==> config.mk <==
export PLATFORM = asap7
export DESIGN_NAME = pipelined_control_unit_flat
export DESIGN_NICKNAME = d
export VERILOG_FILES = /design/src/rtl/arm_ctrl_pkg.sv /design/src/rtl/pipelined_control_unit_if.sv /design/src/rtl/cond_unit.sv /design/src/rtl/pipelined_control_unit.sv /design/src/flat_wrapper.sv
export SDC_FILE = /design/constraint.sdc
export NUM_CORES = 1
export LEC_CHECK = 0
export ABC_AREA = 1
export BUFFER_PORTS_ARGS = -buffer_cell BUFx3_ASAP7_75t_R
export CORE_MARGIN = 1
export CORE_UTILIZATION = 45
export CORNER = BC
export DETAILED_ROUTE_END_ITERATION = 12
export PLACE_DENSITY = 0.77
export SLEW_MARGIN = 20
export SYNTH_ARGS = -nofsm -noshare
export SYNTH_HDL_FRONTEND = slang
export SYNTH_SLANG_ARGS = --single-unit
==> constraint.sdc <==
# times in ps, capacitances in fF
create_clock -name CLK -period 235 [get_ports CLK]
set_input_delay 11.75 -clock CLK [delete_from_list [all_inputs] [get_ports CLK]]
set_output_delay 11.75 -clock CLK [all_outputs]
set_load 0.5 [all_outputs]
==> src/rtl/arm_ctrl_pkg.sv <==
// Shared encodings for the pipelined ARM-subset control unit: condition codes, data-processing
// commands, op classes, extend/register-source selects and the E-stage control word.
package arm_ctrl_pkg;

  // Condition field values (INSTR[31:28])
  localparam logic [3:0] CondEq = 4'b0000;
  localparam logic [3:0] CondNe = 4'b0001;
  localparam logic [3:0] CondCs = 4'b0010;
  localparam logic [3:0] CondCc = 4'b0011;
  localparam logic [3:0] CondMi = 4'b0100;
  localparam logic [3:0] CondPl = 4'b0101;
  localparam logic [3:0] CondVs = 4'b0110;
  localparam logic [3:0] CondVc = 4'b0111;
  localparam logic [3:0] CondHi = 4'b1000;
  localparam logic [3:0] CondLs = 4'b1001;
  localparam logic [3:0] CondGe = 4'b1010;
  localparam logic [3:0] CondLt = 4'b1011;
  localparam logic [3:0] CondGt = 4'b1100;
  localparam logic [3:0] CondLe = 4'b1101;
  localparam logic [3:0] CondAl = 4'b1110;
  localparam logic [3:0] CondNv = 4'b1111;

  // Data-processing commands; the value doubles as the ALU control code
  localparam logic [3:0] CmdAnd = 4'b0000;
  localparam logic [3:0] CmdSub = 4'b0010;
  localparam logic [3:0] CmdAdd = 4'b0100;
  localparam logic [3:0] CmdCmp = 4'b1010;
  localparam logic [3:0] CmdOrr = 4'b1100;
  localparam logic [3:0] CmdMov = 4'b1101;

  // Instruction classes (INSTR[27:26])
  localparam logic [1:0] OpDp  = 2'b00;
  localparam logic [1:0] OpMem = 2'b01;
  localparam logic [1:0] OpBr  = 2'b10;

  // Extend unit select
  localparam logic [1:0] ImmSrcDp  = 2'b00;
  localparam logic [1:0] ImmSrcMem = 2'b01;
  localparam logic [1:0] ImmSrcBr  = 2'b10;

  // Register-address mux select: bit 1 reads Rd on port 2, bit 0 reads PC on port 1
  localparam logic [1:0] RegSrcNone = 2'b00;
  localparam logic [1:0] RegSrcPc   = 2'b01;
  localparam logic [1:0] RegSrcRd   = 2'b10;

  // INSTR[27:4] of BX Rm
  localparam logic [23:0] BxPattern = 24'h12FFF1;

  // Control word carried from D into E
  typedef struct packed {
    logic [3:0] cond;
    logic       reg_write;
    logic       mem_write;
    logic       memtoreg;
    logic       branch;
    logic [3:0] alu_ctrl;
    logic       alu_src;
    logic [1:0] flag_write;  // [1] = NZ, [0] = CV
  } ctrl_e_t;

  // Bubble: nothing written, condition AL so it behaves as a plain NOP
  localparam ctrl_e_t CtrlBubble = '{
    cond:       CondAl,
    reg_write:  1'b0,
    mem_write:  1'b0,
    memtoreg:   1'b0,
    branch:     1'b0,
    alu_ctrl:   4'b0000,
    alu_src:    1'b0,
    flag_write: 2'b00
  };

endpackage

==> src/rtl/pipelined_control_unit_if.sv <==
// Decode-side and pipeline-side control signals of the pipelined control unit.
interface pipelined_control_unit_if #(
  parameter int unsigned W      = 32,
  parameter int unsigned ALUC_W = 4
);

  logic [W-1:0]      INSTR_D;
  logic              FLUSH_E;
  logic              STALL_E;
  logic [3:0]        ALU_FLAGS_E;
  logic [1:0]        IMM_SRC_D;
  logic [1:0]        REG_SRC_D;
  logic              ILLEGAL_D;
  logic [ALUC_W-1:0] ALU_CTRL_E;
  logic              ALU_SRC_E;
  logic              BRANCH_TAKEN_E;
  logic              MEM_WRITE_M;
  logic              MEMTOREG_W;
  logic              REG_WRITE_W;
  logic              PC_SRC_W;
  logic [3:0]        FLAGS;

  // Fetch/hazard/datapath side
  modport master (
    output INSTR_D, FLUSH_E, STALL_E, ALU_FLAGS_E,
    input  IMM_SRC_D, REG_SRC_D, ILLEGAL_D, ALU_CTRL_E, ALU_SRC_E, BRANCH_TAKEN_E,
    input  MEM_WRITE_M, MEMTOREG_W, REG_WRITE_W, PC_SRC_W, FLAGS
  );

  // Control unit side
  modport slave (
    input  INSTR_D, FLUSH_E, STALL_E, ALU_FLAGS_E,
    output IMM_SRC_D, REG_SRC_D, ILLEGAL_D, ALU_CTRL_E, ALU_SRC_E, BRANCH_TAKEN_E,
    output MEM_WRITE_M, MEMTOREG_W, REG_WRITE_W, PC_SRC_W, FLAGS
  );

endinterface

==> src/rtl/cond_unit.sv <==
// ARM condition evaluation for the instruction in E plus the architectural NZCV register.
// NZ and CV have separate write enables so logical ops with S set leave C and V alone.
module cond_unit
  import arm_ctrl_pkg::*;
#(
  parameter logic [3:0] FLAG_RST = 4'b0000
) (
  input  logic       i_clk,
  input  logic       i_rst_n,
  input  logic       i_stall,
  input  logic [3:0] i_cond,
  input  logic [1:0] i_flag_write,
  input  logic [3:0] i_alu_flags,
  output logic       o_cond_ex,
  output logic [3:0] o_flags
);

  logic [3:0] r_flags;
  logic       w_n;
  logic       w_z;
  logic       w_c;
  logic       w_v;
  logic [1:0] w_flag_write_g;

  assign {w_n, w_z, w_c, w_v} = r_flags;

  // Evaluate the E-stage condition field against the current flags
  always_comb begin
    o_cond_ex = 1'b0;
    unique case (i_cond)
      CondEq:  o_cond_ex = w_z;
      CondNe:  o_cond_ex = ~w_z;
      CondCs:  o_cond_ex = w_c;
      CondCc:  o_cond_ex = ~w_c;
      CondMi:  o_cond_ex = w_n;
      CondPl:  o_cond_ex = ~w_n;
      CondVs:  o_cond_ex = w_v;
      CondVc:  o_cond_ex = ~w_v;
      CondHi:  o_cond_ex = w_c & ~w_z;
      CondLs:  o_cond_ex = ~w_c | w_z;
      CondGe:  o_cond_ex = (w_n == w_v);
      CondLt:  o_cond_ex = (w_n != w_v);
      CondGt:  o_cond_ex = ~w_z & (w_n == w_v);
      CondLe:  o_cond_ex = w_z | (w_n != w_v);
      CondAl:  o_cond_ex = 1'b1;
      CondNv:  o_cond_ex = 1'b0;
      default: o_cond_ex = 1'b0;
    endcase
  end

  assign w_flag_write_g = i_flag_write & {2{o_cond_ex}};

  // NZCV register: split enables, frozen while E is stalled
  always_ff @(posedge i_clk) begin
    if (!i_rst_n) begin
      r_flags <= FLAG_RST;
    end else if (!i_stall) begin
      if (w_flag_write_g[1]) r_flags[3:2] <= i_alu_flags[3:2];
      if (w_flag_write_g[0]) r_flags[1:0] <= i_alu_flags[1:0];
    end
  end

  assign o_flags = r_flags;

endmodule

==> src/rtl/pipelined_control_unit.sv <==
// Pipelined control unit for the 32-bit ARM-subset core: decodes in D and carries the control
// word through E, M and W with condition-code gating, NZCV flags, flush bubbles and
// illegal-encoding detection. Fields come from fixed bit positions, so W must be at least 32.
// BL's link register (R14) is selected in the datapath; here BL only asserts RegWrite.
module pipelined_control_unit
  import arm_ctrl_pkg::*;
#(
  parameter int unsigned W        = 32,
  parameter int unsigned ALUC_W   = 4,
  parameter bit          EN_BX    = 1'b1,
  parameter logic [3:0]  FLAG_RST = 4'b0000
) (
  input  logic                     CLK,
  input  logic                     RESET_N,
  pipelined_control_unit_if.slave  bus
);

  logic [31:0] w_instr;
  logic [3:0]  w_cond;
  logic [1:0]  w_op;
  logic [5:0]  w_funct;
  logic [3:0]  w_cmd;
  logic        w_s;
  logic        w_cmd_ok;
  logic        w_is_bx;
  logic        w_unused;

  ctrl_e_t     w_ctrl_d;
  logic [1:0]  w_imm_src;
  logic [1:0]  w_reg_src;
  logic        w_illegal;

  ctrl_e_t     r_ctrl_e;
  logic        w_cond_ex;
  logic        w_reg_write_g;
  logic        w_mem_write_g;
  logic        w_branch_g;

  logic        r_reg_write_m;
  logic        r_mem_write_m;
  logic        r_memtoreg_m;
  logic        r_pc_src_m;
  logic        r_reg_write_w;
  logic        r_memtoreg_w;
  logic        r_pc_src_w;

  assign w_instr  = bus.INSTR_D[31:0];
  assign w_cond   = w_instr[31:28];
  assign w_op     = w_instr[27:26];
  assign w_funct  = w_instr[25:20];
  assign w_cmd    = w_funct[4:1];
  assign w_s      = w_funct[0];
  assign w_is_bx  = EN_BX && (w_instr[27:4] == BxPattern);
  // Low nibble (BX Rm / shift operand) and any bits above 31 are datapath concerns
  assign w_unused = ^bus.INSTR_D;

  // CMP without S is not a real encoding in this subset
  assign w_cmd_ok = (w_cmd == CmdAnd) || (w_cmd == CmdSub) || (w_cmd == CmdAdd) ||
                    (w_cmd == CmdOrr) || (w_cmd == CmdMov) || ((w_cmd == CmdCmp) && w_s);

  // D-stage decode; anything unrecognised leaves the bubble word and raises ILLEGAL_D
  always_comb begin
    w_ctrl_d  = CtrlBubble;
    w_imm_src = ImmSrcDp;
    w_reg_src = RegSrcNone;
    w_illegal = 1'b0;
    if (w_is_bx) begin
      w_ctrl_d.cond     = w_cond;
      w_ctrl_d.branch   = 1'b1;
      w_ctrl_d.alu_ctrl = CmdMov;
    end else begin
      unique case (w_op)
        OpDp: begin
          if (w_cmd_ok) begin
            w_ctrl_d.cond          = w_cond;
            w_ctrl_d.reg_write     = (w_cmd != CmdCmp);
            w_ctrl_d.alu_ctrl      = w_cmd;
            w_ctrl_d.alu_src       = w_funct[5];
            w_ctrl_d.flag_write[1] = w_s;
            w_ctrl_d.flag_write[0] = w_s && ((w_cmd == CmdAdd) || (w_cmd == CmdSub) ||
                                             (w_cmd == CmdCmp));
            w_reg_src              = (w_cmd == CmdCmp) ? RegSrcRd : RegSrcNone;
          end else begin
            w_illegal = 1'b1;
          end
        end
        OpMem: begin
          if (!w_funct[5]) begin
            w_ctrl_d.cond     = w_cond;
            w_ctrl_d.alu_ctrl = CmdAdd;
            w_ctrl_d.alu_src  = 1'b1;
            w_imm_src         = ImmSrcMem;
            if (w_funct[0]) begin
              w_ctrl_d.reg_write = 1'b1;
              w_ctrl_d.memtoreg  = 1'b1;
            end else begin
              w_ctrl_d.mem_write = 1'b1;
              w_reg_src          = RegSrcRd;
            end
          end else begin
            w_illegal = 1'b1;
          end
        end
        OpBr: begin
          w_ctrl_d.cond      = w_cond;
          w_ctrl_d.branch    = 1'b1;
          w_ctrl_d.alu_ctrl  = CmdAdd;
          w_ctrl_d.alu_src   = 1'b1;
          w_ctrl_d.reg_write = w_funct[4];  // BL
          w_imm_src          = ImmSrcBr;
          w_reg_src          = RegSrcPc;
        end
        default: begin
          w_illegal = 1'b1;
        end
      endcase
    end
  end

  assign bus.IMM_SRC_D = w_imm_src;
  assign bus.REG_SRC_D = w_reg_src;
  assign bus.ILLEGAL_D = w_illegal;

  // D->E register: stall holds, flush or reset injects a bubble
  always_ff @(posedge CLK) begin
    if (!RESET_N) begin
      r_ctrl_e <= CtrlBubble;
    end else if (!bus.STALL_E) begin
      r_ctrl_e <= bus.FLUSH_E ? CtrlBubble : w_ctrl_d;
    end
  end

  cond_unit #(
    .FLAG_RST (FLAG_RST)
  ) u_cond_unit (
    .i_clk        (CLK),
    .i_rst_n      (RESET_N),
    .i_stall      (bus.STALL_E),
    .i_cond       (r_ctrl_e.cond),
    .i_flag_write (r_ctrl_e.flag_write),
    .i_alu_flags  (bus.ALU_FLAGS_E),
    .o_cond_ex    (w_cond_ex),
    .o_flags      (bus.FLAGS)
  );

  assign w_reg_write_g = r_ctrl_e.reg_write & w_cond_ex;
  assign w_mem_write_g = r_ctrl_e.mem_write & w_cond_ex;
  assign w_branch_g    = r_ctrl_e.branch & w_cond_ex;

  assign bus.ALU_CTRL_E     = ALUC_W'(r_ctrl_e.alu_ctrl);
  assign bus.ALU_SRC_E      = r_ctrl_e.alu_src;
  assign bus.BRANCH_TAKEN_E = w_branch_g;

  // E->M register carries already-gated enables
  always_ff @(posedge CLK) begin
    if (!RESET_N) begin
      r_reg_write_m <= 1'b0;
      r_mem_write_m <= 1'b0;
      r_memtoreg_m  <= 1'b0;
      r_pc_src_m    <= 1'b0;
    end else if (!bus.STALL_E) begin
      r_reg_write_m <= w_reg_write_g;
      r_mem_write_m <= w_mem_write_g;
      r_memtoreg_m  <= r_ctrl_e.memtoreg;
      r_pc_src_m    <= w_branch_g;
    end
  end

  // M->W register
  always_ff @(posedge CLK) begin
    if (!RESET_N) begin
      r_reg_write_w <= 1'b0;
      r_memtoreg_w  <= 1'b0;
      r_pc_src_w    <= 1'b0;
    end else if (!bus.STALL_E) begin
      r_reg_write_w <= r_reg_write_m;
      r_memtoreg_w  <= r_memtoreg_m;
      r_pc_src_w    <= r_pc_src_m;
    end
  end

  assign bus.MEM_WRITE_M = r_mem_write_m;
  assign bus.MEMTOREG_W  = r_memtoreg_w;
  assign bus.REG_WRITE_W = r_reg_write_w;
  assign bus.PC_SRC_W    = r_pc_src_w;

endmodule

==> src/flat_wrapper.sv <==
// flat-port wrapper written by rule: the top's interface ports become plain ports
module pipelined_control_unit_flat import arm_ctrl_pkg::*;
#(
  parameter int unsigned W        = 32,
  parameter int unsigned ALUC_W   = 4,
  parameter bit          EN_BX    = 1'b1,
  parameter logic [3:0]  FLAG_RST = 4'b0000
)
  (CLK, RESET_N, bus_INSTR_D, bus_FLUSH_E, bus_STALL_E, bus_ALU_FLAGS_E, bus_IMM_SRC_D, bus_REG_SRC_D, bus_ILLEGAL_D, bus_ALU_CTRL_E, bus_ALU_SRC_E, bus_BRANCH_TAKEN_E, bus_MEM_WRITE_M, bus_MEMTOREG_W, bus_REG_WRITE_W, bus_PC_SRC_W, bus_FLAGS);
  pipelined_control_unit_if #(.W(W), .ALUC_W(ALUC_W)) bus_i ();
  input  logic CLK;
  input  logic RESET_N;
  input wire logic [$bits(bus_i.INSTR_D)-1:0] bus_INSTR_D;
  input wire logic [$bits(bus_i.FLUSH_E)-1:0] bus_FLUSH_E;
  input wire logic [$bits(bus_i.STALL_E)-1:0] bus_STALL_E;
  input wire logic [$bits(bus_i.ALU_FLAGS_E)-1:0] bus_ALU_FLAGS_E;
  output wire logic [$bits(bus_i.IMM_SRC_D)-1:0] bus_IMM_SRC_D;
  output wire logic [$bits(bus_i.REG_SRC_D)-1:0] bus_REG_SRC_D;
  output wire logic [$bits(bus_i.ILLEGAL_D)-1:0] bus_ILLEGAL_D;
  output wire logic [$bits(bus_i.ALU_CTRL_E)-1:0] bus_ALU_CTRL_E;
  output wire logic [$bits(bus_i.ALU_SRC_E)-1:0] bus_ALU_SRC_E;
  output wire logic [$bits(bus_i.BRANCH_TAKEN_E)-1:0] bus_BRANCH_TAKEN_E;
  output wire logic [$bits(bus_i.MEM_WRITE_M)-1:0] bus_MEM_WRITE_M;
  output wire logic [$bits(bus_i.MEMTOREG_W)-1:0] bus_MEMTOREG_W;
  output wire logic [$bits(bus_i.REG_WRITE_W)-1:0] bus_REG_WRITE_W;
  output wire logic [$bits(bus_i.PC_SRC_W)-1:0] bus_PC_SRC_W;
  output wire logic [$bits(bus_i.FLAGS)-1:0] bus_FLAGS;
  assign bus_i.INSTR_D = bus_INSTR_D;
  assign bus_i.FLUSH_E = bus_FLUSH_E;
  assign bus_i.STALL_E = bus_STALL_E;
  assign bus_i.ALU_FLAGS_E = bus_ALU_FLAGS_E;
  assign bus_IMM_SRC_D = bus_i.IMM_SRC_D;
  assign bus_REG_SRC_D = bus_i.REG_SRC_D;
  assign bus_ILLEGAL_D = bus_i.ILLEGAL_D;
  assign bus_ALU_CTRL_E = bus_i.ALU_CTRL_E;
  assign bus_ALU_SRC_E = bus_i.ALU_SRC_E;
  assign bus_BRANCH_TAKEN_E = bus_i.BRANCH_TAKEN_E;
  assign bus_MEM_WRITE_M = bus_i.MEM_WRITE_M;
  assign bus_MEMTOREG_W = bus_i.MEMTOREG_W;
  assign bus_REG_WRITE_W = bus_i.REG_WRITE_W;
  assign bus_PC_SRC_W = bus_i.PC_SRC_W;
  assign bus_FLAGS = bus_i.FLAGS;
  pipelined_control_unit #(.W(W), .ALUC_W(ALUC_W), .EN_BX(EN_BX), .FLAG_RST(FLAG_RST)) u_core (.CLK(CLK), .RESET_N(RESET_N), .bus(bus_i));
endmodule
==> flow_metrics.env, run 1 <==
export IMPL_status="finished, final reports clean"
export IMPL_drt_iter0_markers=57
export IMPL_skew_ps=3.41
export IMPL_io_buffer_count=54
export IMPL_hold_viol_final=0
export IMPL_cts_buffer_depth=2
export IMPL_synthFlopType="DFFHQNx1"
export IMPL_place_congestion=0.555
export IMPL_die_w_um=10.2
export IMPL_clkSinkCount=26
export IMPL_syn_nets=316
export IMPL_drc_errors=0
export IMPL_fin_ws_ps=6.40
export IMPL_via_per_inst=5.75
export IMPL_synth_most_common_cell="INVx1"
export IMPL_vdd_drop_max_v=0.00292
export IMPL_start_util_pct=46.1
export IMPL_tritoncts="done"
export IMPL_clockRootBuffer="BUFx2"
export IMPL_seq_area_frac_synth_pct=24.8
export IMPL_rsz0062_at_grt="yes"
export IMPL_timing_fmax_mhz=4370
export IMPL_synth_simple_area_share_pct=35.5
export IMPL_period_share_pct=97.3
export IMPL_row_count=30
export IMPL_ys_types=29
export IMPL_dr_pass1_iters=2
export IMPL_wl_um=543
export IMPL_final_max_slew_viol_count=0
export IMPL_max_slew_margin_pct=63.1
export IMPL_wire_per_inst_um=1.34
export IMPL_synth_top_area_cell="DFFHQNx1"
export IMPL_n_antenna_cell=0
export IMPL_m3_length_um=251
export IMPL_numCtsBuffers=3
export IMPL_place_inst=379
export IMPL_path_class="register to output pin"
export IMPL_crit_required_ps=223
export IMPL_synthXorXnorAreaFrac_pct=1.05
export IMPL_gr_usage_all_layers_pct=6.78
export IMPL_nFillCells=382
export IMPL_fin_nets=385
export IMPL_dp_slack_ps=17.9
export IMPL_synth_top_area_share_pct=24.8
export IMPL_powerDensity_nw_per_um2=9730
export IMPL_die_y_um=10.2
export IMPL_vias=2323
export IMPL_grt_ovfl_total=0
export IMPL_cp_arrival_ps=217
export IMPL_die_area_um2=105
export IMPL_ys_warn_count=1
export IMPL_final_cells=404
export IMPL_synth_compound_area_share_pct=25.0
export IMPL_top_layer="M5"
export IMPL_wl_m4_um=59
export IMPL_grt_pass1_wl_um=920
export IMPL_synth_fa_ha_area_share_pct=0
export IMPL_grt_pass1_vias=2290
export IMPL_critPathCaptureType="output pin"
export IMPL_synth_comb_area_leader="simple AND/OR/NAND/NOR gates"
export IMPL_start_kind="register"
export IMPL_grt_max_degree=20
export IMPL_drtAntennaViolNets=0
export IMPL_layout_drive_gt1_share_pct=36.9
export IMPL_async_flop_share_pct=0
export IMPL_wl_m2_um=206
export IMPL_io_pins=59
export IMPL_drv_cap=0
export IMPL_core_area_um2=66.5
export IMPL_dp_hpwl_um=463
export IMPL_final_core_util_pct=56.8
export IMPL_synthTopCellsByCount="INVx1 (47), NAND2x1 (39), AOI21x1 (31)"
export IMPL_syn_area_um2=30.6
export IMPL_cp_max_fo=5
export IMPL_setup_viol=0
export IMPL_cts_max_level=1
export IMPL_synthToLayoutAreaGrowth_pct=23.3
export IMPL_postSynthCellCount=276
export IMPL_worst_pin_slew_ps=118
export IMPL_holdCritPathClass="input pin to register"
export IMPL_p_leak_nw=23.7
export IMPL_clock_latency_ps=38
export IMPL_syn_area_per_cell_um2=0.111
export IMPL_synth_area_leaders="DFFHQNx1 (25%), AOI21x1 (12%), NAND2x1 (11%)"
export IMPL_synth_seq_cells=26
export IMPL_clk_pin_slew_ps=34
export IMPL_fin_crit_ps=229
## metrics by stage
stage               total power [mW]  hold WS [ps]  instance area [um2]  TNS, ps
global route                   0.378         0.358                 37.7    -2.74
CTS                            0.368         0.237                 37.6        0
global placement               0.290          28.9                 35.9        0
finish                         0.367         0.733                 37.7        0
floorplan                      0.261          13.9                 30.6        0
detailed placement             0.290          29.2                 35.9        0
## flip-flops by register name (all words and copies together) (netlist names)
signal and cells:
u_core.u_cond_unit.o_flags 4, u_core.bus.ALU_CTRL_E 4, u_core.r_ctrl_e 10, u_core.bus.MEMTOREG_W 1, u_core.r_reg_write_m 1, u_core.bus.ALU_SRC_E 1, u_core.r_memtoreg_m 1, u_core.bus.MEM_WRITE_M 1
u_core.bus.PC_SRC_W 1, u_core.bus.REG_WRITE_W 1, u_core.r_pc_src_m 1
## final timing paths
check / start / to / slack, ps / cells past startpoint
max: u_core.r_ctrl_e[14] / bus_BRANCH_TAKEN_E / 6 / 9
min: bus_INSTR_D[23] / u_core.bus.ALU_CTRL_E[2] / 0.7 / 4
max reg2reg: u_core.r_ctrl_e[12] / u_core.bus.MEM_WRITE_M / 28 / 11
min reg2reg: u_core.r_memtoreg_m / u_core.bus.MEMTOREG_W / 36 / 1
## critical path, stage by stage, from the launching register on
cell	delay, ps
DFFHQNx2	60
NAND2x1	26
NOR2x2	16
AOI21x1	12
NAND2x1	8
NOR2x1	10
AOI21x1	14
NAND2x2	12
INVx2	5
BUFx3	11
## metal layers
layer  vias up  global-route usage (%)
M5           0                    2.53
M2        1180                    14.8
M6           0                       0
M7           -                       0
M1         999                       -
M4          31                    2.79
M3         113                    13.0
## final cells by class
cell class / count / area (um2) / share of cell area [%]
timing repair buffer: 78 / 6.55 / 17.3
clock buffer: 3 / 0.219 / 0.579
clock inverter: 1 / 0.0729 / 0.193
inverter: 57 / 2.70 / 7.15
multi-input combinational: 179 / 18.9 / 49.9
tap: 60 / 1.75 / 4.63
sequential: 26 / 7.61 / 20.2
## timing repair
| item | in CTS | in global routing |
|---|---|---|
| setup endpoints to repair | 1 | 1 |
| resized for setup | 2 | 0 |
| pin swaps | 1 | 0 |
| setup buffers | 2 | 0 |
| hold buffers | 17 | 2 |
| hold endpoints to repair | 13 | 2 |
## where the power goes
part           switching (mW)  internal (mW)  leakage, nW
logic                  0.0651         0.0529         19.3
clock network          0.0538         0.0202        0.179
registers             0.00388          0.171         4.22
## cell usage in the layout, fill, tap and decap left out, types with 7 or more instances in the layout
cell type / n
INVx1: 47
AO21x1: 8
AND4x1: 7
NOR2x1: 26
BUFx2: 22
BUFx3: 59
INVx2: 7
NAND2x1: 39
AND2x2: 7
AOI21x1: 31
NAND3x1: 9
DFFHQNx1: 24
OAI21x1: 17
OA21x2: 10
## cells by family after synthesis
| logic type | count (synthesis) |
|---|---|
| AND/OR/NAND/NOR | 108 |
| buffers and inverters | 71 |
| AO/OA/AOI/OAI | 69 |
| flip-flops | 26 |
| XOR/XNOR | 2 |
Note: power is estimated with default switching activity, not from simulation.
==> run 2, diff against run 1 <==
--- a/config.mk
+++ b/config.mk
@@ -11,6 +11,7 @@
 export CORE_UTILIZATION = 45
 export CORNER = BC
 export DETAILED_ROUTE_END_ITERATION = 12
+export GPL_TIMING_DRIVEN = 0
 export PLACE_DENSITY = 0.77
 export SLEW_MARGIN = 20
 export SYNTH_ARGS = -nofsm -noshare
==> run 2 against run 1 <==
Net effect: hold slack worse by 0.077 ps; utilization up 1.4 points; critical path depth unchanged; non-clock buffer count up 8; final cell count up 2.0%; fmax up 0.35%; clock skew up 0.051 ps; global-route usage up 0.36 points; critical endpoint unchanged; setup slack better by 0.79 ps; die area unchanged.
==> flow_metrics.env, run 2 (synthesis gave the netlist of run 1 again) <==
export IMPL_final_max_slew_viol_count=0
export IMPL_via_per_inst=5.73
export IMPL_start_util_pct=46.1
export IMPL_io_buffer_count=53
export IMPL_drtAntennaViolNets=0
export IMPL_die_w_um=10.2
export IMPL_final_common_cell="BUFx3"
export IMPL_status="finished, final reports clean"
export IMPL_worst_pin_slew_ps=52.7
export IMPL_cp_max_fo=4
export IMPL_dp_hpwl_um=486
export IMPL_path_class="register to output pin"
export IMPL_grt_ovfl_total=0
export IMPL_n_antenna_cell=0
export IMPL_row_count=30
export IMPL_setup_viol=0
export IMPL_powerDensity_nw_per_um2=9560
export IMPL_fin_crit_ps=228
export IMPL_clkSinkCount=26
export IMPL_tritoncts="done"
export IMPL_vdd_drop_max_v=0.00300
export IMPL_critPathCaptureType="output pin"
export IMPL_power_uw=370
export IMPL_grt_max_degree=16
export IMPL_rsz0062_at_grt="yes"
export IMPL_vias=2359
export IMPL_place_area_um2=37.0
export IMPL_reg2reg_slack_ps=32
export IMPL_final_cells=412
export IMPL_place_inst=389
export IMPL_core_area_um2=66.5
export IMPL_wire_per_inst_um=1.35
export IMPL_holdCritPathClass="input pin to register"
export IMPL_synthToLayoutAreaGrowth_pct=26.4
export IMPL_cts_max_level=1
export IMPL_start_kind="register"
export IMPL_fin_nets=393
export IMPL_cp_arrival_ps=216
export IMPL_max_slew_margin_pct=83.5
export IMPL_place_congestion=0.531
export IMPL_die_y_um=10.2
export IMPL_grt_pass1_wl_um=967
export IMPL_io_pins=59
export IMPL_dr_pass1_iters=2
export IMPL_final_core_util_pct=58.2
export IMPL_grt_pass1_vias=2380
export IMPL_period_share_pct=96.9
export IMPL_hold_viol_final=0
export IMPL_clockRootBuffer="BUFx2"
export IMPL_drc_errors=0
export IMPL_timing_fmax_mhz=4390
export IMPL_numCtsBuffers=3
export IMPL_layout_drive_gt1_share_pct=38.1
export IMPL_p_leak_nw=24.9
export IMPL_cts_buffer_depth=2
export IMPL_wl_um=557
export IMPL_skew_ps=3.46
export IMPL_top_register="u_core.r_ctrl_e"
export IMPL_setup_tns_ps=0
export IMPL_clk_pin_slew_ps=33
export IMPL_crit_required_ps=223
export IMPL_die_area_um2=105
export IMPL_design_area_um2=38.7
export IMPL_clock_latency_ps=38
export IMPL_largest_reg_flops=10
export IMPL_mostFrequentLayoutCells="BUFx3 (55), INVx1 (47), NAND2x1 (39)"
export IMPL_gr_usage_all_layers_pct=7.14
export IMPL_drt_iter0_markers=19
export IMPL_drv_cap=0
run 2: repair_timing:
| item | in CTS | in global routing |
|---|---|---|
| pin swaps | 1 | 0 |
| hold buffers | 18 | 0 |
| setup endpoints to repair | 1 | 1 |
| cloned | 0 | 0 |
| resized for setup | 1 | 0 |
| setup buffers | 1 | 0 |
| hold endpoints to repair | 14 | 0 |
run 2: cell type report:
class                           count  area, um2
Buffer                             14       1.49
Tap cell                           60       1.75
Timing Repair Buffer               72       6.04
Clock inverter                      1     0.0729
Inverter                           57       2.70
Sequential cell                    26       7.60
Fill cell                         394       27.8
Multi-Input combinational cell    179       18.9
Clock buffer                        3      0.219
run 2: metrics by stage:
stage | hold slack (ps) | setup slack [ps]
after floorplan | 13.9 | 45.2
after global placement | 29.0 | 27.1
after detailed placement | 29.4 | 26.3
after CTS | 0.115 | 6.95
after global routing | 0.328 | -0.106
final | 0.656 | 7.19
run 2: worst max-delay path, stage by stage (launching register included):
cell and delay, ps:
DFFHQNx2 59, NAND2x1 27, NOR2x2 17, AOI21x1 12
NAND2x1 8, NOR2x1 10, AOI21x1 13, NAND2x2 13
INVx2 5, BUFx3 11
run 2: metal layers:
| metal | routed length [um] | up-vias | track usage [%] |
|---|---|---|---|
| M7 | 0 | - | 0 |
| M6 | 0 | 0 | 0 |
| M5 | 27 | 0 | 2.65 |
| M4 | 52 | 29 | 2.47 |
| M3 | 270 | 110 | 14.4 |
| M2 | 207 | 1205 | 15.2 |
| M1 | - | 1015 | - |
run 2: path summary, 6_finish.rpt:
check / end / cells past startpoint / from
setup reg to reg: u_core.u_cond_unit.o_flags[1] / 10 / u_core.r_ctrl_e[13]
hold / removal: u_core.u_cond_unit.o_flags[2] / 4 / bus_ALU_FLAGS_E[2]
hold reg to reg: u_core.bus.PC_SRC_W / 1 / u_core.r_pc_src_m
setup / recovery: bus_BRANCH_TAKEN_E / 9 / u_core.r_ctrl_e[13]
run 2: where the power goes:
part,switching (mW),internal [mW]
Clock,0.0529,0.0201
Combinational,0.0665,0.0560
Sequential,0.00330,0.171
==> run 3, diff against run 2 <==
--- a/config.mk
+++ b/config.mk
@@ -10,9 +10,11 @@
 export CORE_MARGIN = 1
 export CORE_UTILIZATION = 45
 export CORNER = BC
+export CTS_BUF_LIST = BUFx4_ASAP7_75t_R
 export DETAILED_ROUTE_END_ITERATION = 12
 export GPL_TIMING_DRIVEN = 0
 export PLACE_DENSITY = 0.77
+export RECOVER_POWER = 50
 export SLEW_MARGIN = 20
 export SYNTH_ARGS = -nofsm -noshare
 export SYNTH_HDL_FRONTEND = slang
==> run 3 against run 2 <==
Net effect: power rose by 3.9%; sequential share of layout area fell by 0.18 points; largest cell class unchanged; non-clock buffer count rose by 6; die area did not move; fmax fell by 0.50%; clock skew fell by 0.92 ps; wire length rose by 1.1%; via count fell by 0.21%; final cell count rose by 1.5%; combinational power barely moved.
==> flow_metrics.env, run 3 (synthesis gave the netlist of run 1 again) <==
export IMPL_place_congestion=0.531
export IMPL_status="finished, final reports clean"
export IMPL_layout_drive_gt1_share_pct=38.5
export IMPL_fin_nets=399
export IMPL_wl_um=563
export IMPL_die_w_um=10.2
export IMPL_place_area_um2=37.0
export IMPL_top_usage_layer="M2"
export IMPL_start_util_pct=46.1
export IMPL_numCtsBuffers=3
export IMPL_io_buffer_count=53
export IMPL_drv_cap=0
export IMPL_via_per_inst=5.63
export IMPL_synthToLayoutAreaGrowth_pct=27.6
export IMPL_drtAntennaViolNets=0
export IMPL_period_share_pct=97.4
export IMPL_startpoint="u_core.r_ctrl_e[13]"
export IMPL_path_class="register to output pin"
export IMPL_use_m2_pct=15.0
export IMPL_setup_tns_ps=0
export IMPL_clock_latency_ps=41
export IMPL_power_uw=385
export IMPL_drc_errors=0
export IMPL_r2r_end="u_core.u_cond_unit.o_flags[1]"
export IMPL_wire_per_inst_um=1.35
export IMPL_grt_pass1_vias=2421
export IMPL_vdd_drop_max_v=0.00329
export IMPL_r2r_start="u_core.r_ctrl_e[13]"
export IMPL_powerDensity_nw_per_um2=9850
export IMPL_crit_required_ps=223
export IMPL_min_delay_start="bus_FLUSH_E"
export IMPL_critPathCaptureType="output pin"
export IMPL_row_count=30
export IMPL_die_area_um2=105
export IMPL_reg2regPathDepth=10
export IMPL_m3_length_um=273
export IMPL_worst_pin_slew_ps=52.4
export IMPL_setup_viol=0
export IMPL_cts_max_level=1
export IMPL_design_area_um2=39.1
export IMPL_tritoncts="done"
export IMPL_clkSinkCount=26
export IMPL_gr_usage_all_layers_pct=7.20
export IMPL_reg2reg_slack_ps=34
export IMPL_rsz0062_at_grt="no"
export IMPL_holdCritPathClass="input pin to register"
export IMPL_wl_m2_um=215
export IMPL_final_core_util_pct=58.8
export IMPL_top_register="u_core.r_ctrl_e"
export IMPL_drt_iter0_markers=26
export IMPL_start_kind="register"
export IMPL_hold_path_end="u_core.r_ctrl_e[13]"
export IMPL_timing_fmax_mhz=4370
export IMPL_m4_usage_pct=2.47
export IMPL_dr_pass1_iters=2
export IMPL_die_y_um=10.2
export IMPL_clockRootBuffer="BUFx4"
export IMPL_skew_ps=2.54
export IMPL_core_area_um2=66.5
export IMPL_cp_arrival_ps=217
export IMPL_grt_ovfl_total=0
export IMPL_grt_max_degree=16
export IMPL_hold_viol_final=0
export IMPL_final_common_cell="INVx1"
export IMPL_vias=2354
export IMPL_grt_pass1_wl_um=979
export IMPL_hold_path_cell_count=5
export IMPL_n_antenna_cell=0
export IMPL_io_pins=59
export IMPL_dp_hpwl_um=486
export IMPL_cts_buffer_depth=2
export IMPL_largest_reg_flops=10
export IMPL_clk_pin_slew_ps=22
export IMPL_p_leak_nw=25.0
export IMPL_mostFrequentLayoutCells="INVx1 (49), BUFx3 (45), BUFx2 (44)"
export IMPL_wl_m4_um=47
export IMPL_max_slew_margin_pct=83.6
export IMPL_gr_usage_m3_pct=14.8
export IMPL_cp_max_fo=4
export IMPL_final_max_slew_viol_count=0
export IMPL_fin_crit_ps=229
## run 3: critical path, stage by stage, from the launching register on
cell	delay, ps
DFFHQNx2	56
NAND2x1	27
NOR2x2	16
AOI21x1	12
NAND2x1	8
NOR2x1	10
AOI21x1	14
NAND2x2	13
INVx2	5
BUFx3	11
## run 3: area by class of cell
type,count,area [um2]
Buffer,14,1.47
Timing Repair Buffer,78,6.34
Clock inverter,1,0.0729
Fill cell,391,27.4
Clock buffer,3,0.306
Multi-Input combinational cell,179,18.9
Sequential cell,26,7.60
Inverter,57,2.67
Tap cell,60,1.75
## run 3: per-layer routing
layer  vias to the layer above  share of wire (%)
M5                           0                4.6
M7                           -                  0
M3                         102                 48
M1                        1027                  -
M6                           0                  0
M4                          29                8.3
M2                        1196                 38
## run 3: stage by stage
step,std cells,hold WS (ps),setup WS [ps]
after detailed placement,389,29.4,26.3
after global placement,389,29.0,27.1
after CTS,418,0.534,7.08
final,418,0.0677,6.06
after global routing,418,1.92,0.771
after floorplan,276,13.9,45.2
## run 3: timing repair
action / 4_1_cts / 5_1_grt
setup buffers: 1 / 0
hold buffers: 24 / 0
endpoints found under the hold margin: 15 / 0
setup endpoints to repair: 1 / 0
gates resized for setup: 1 / 0
## run 3: how the worst max path moves through the flow
stage / slack, ps / endpoint
after floorplan: 45 / u_core.r_pc_src_m
after global placement: 27 / bus_BRANCH_TAKEN_E
after detailed placement: 26 / bus_BRANCH_TAKEN_E
after CTS: 7 / bus_BRANCH_TAKEN_E
after global routing: 0.8 / bus_BRANCH_TAKEN_E
final: 6 / bus_BRANCH_TAKEN_E
## run 3: power by group
group	internal (mW)	total (mW)	switching (mW)
registers	0.171	0.174	0.00331
clock network	0.0333	0.0869	0.0536
logic	0.0566	0.123	0.0668
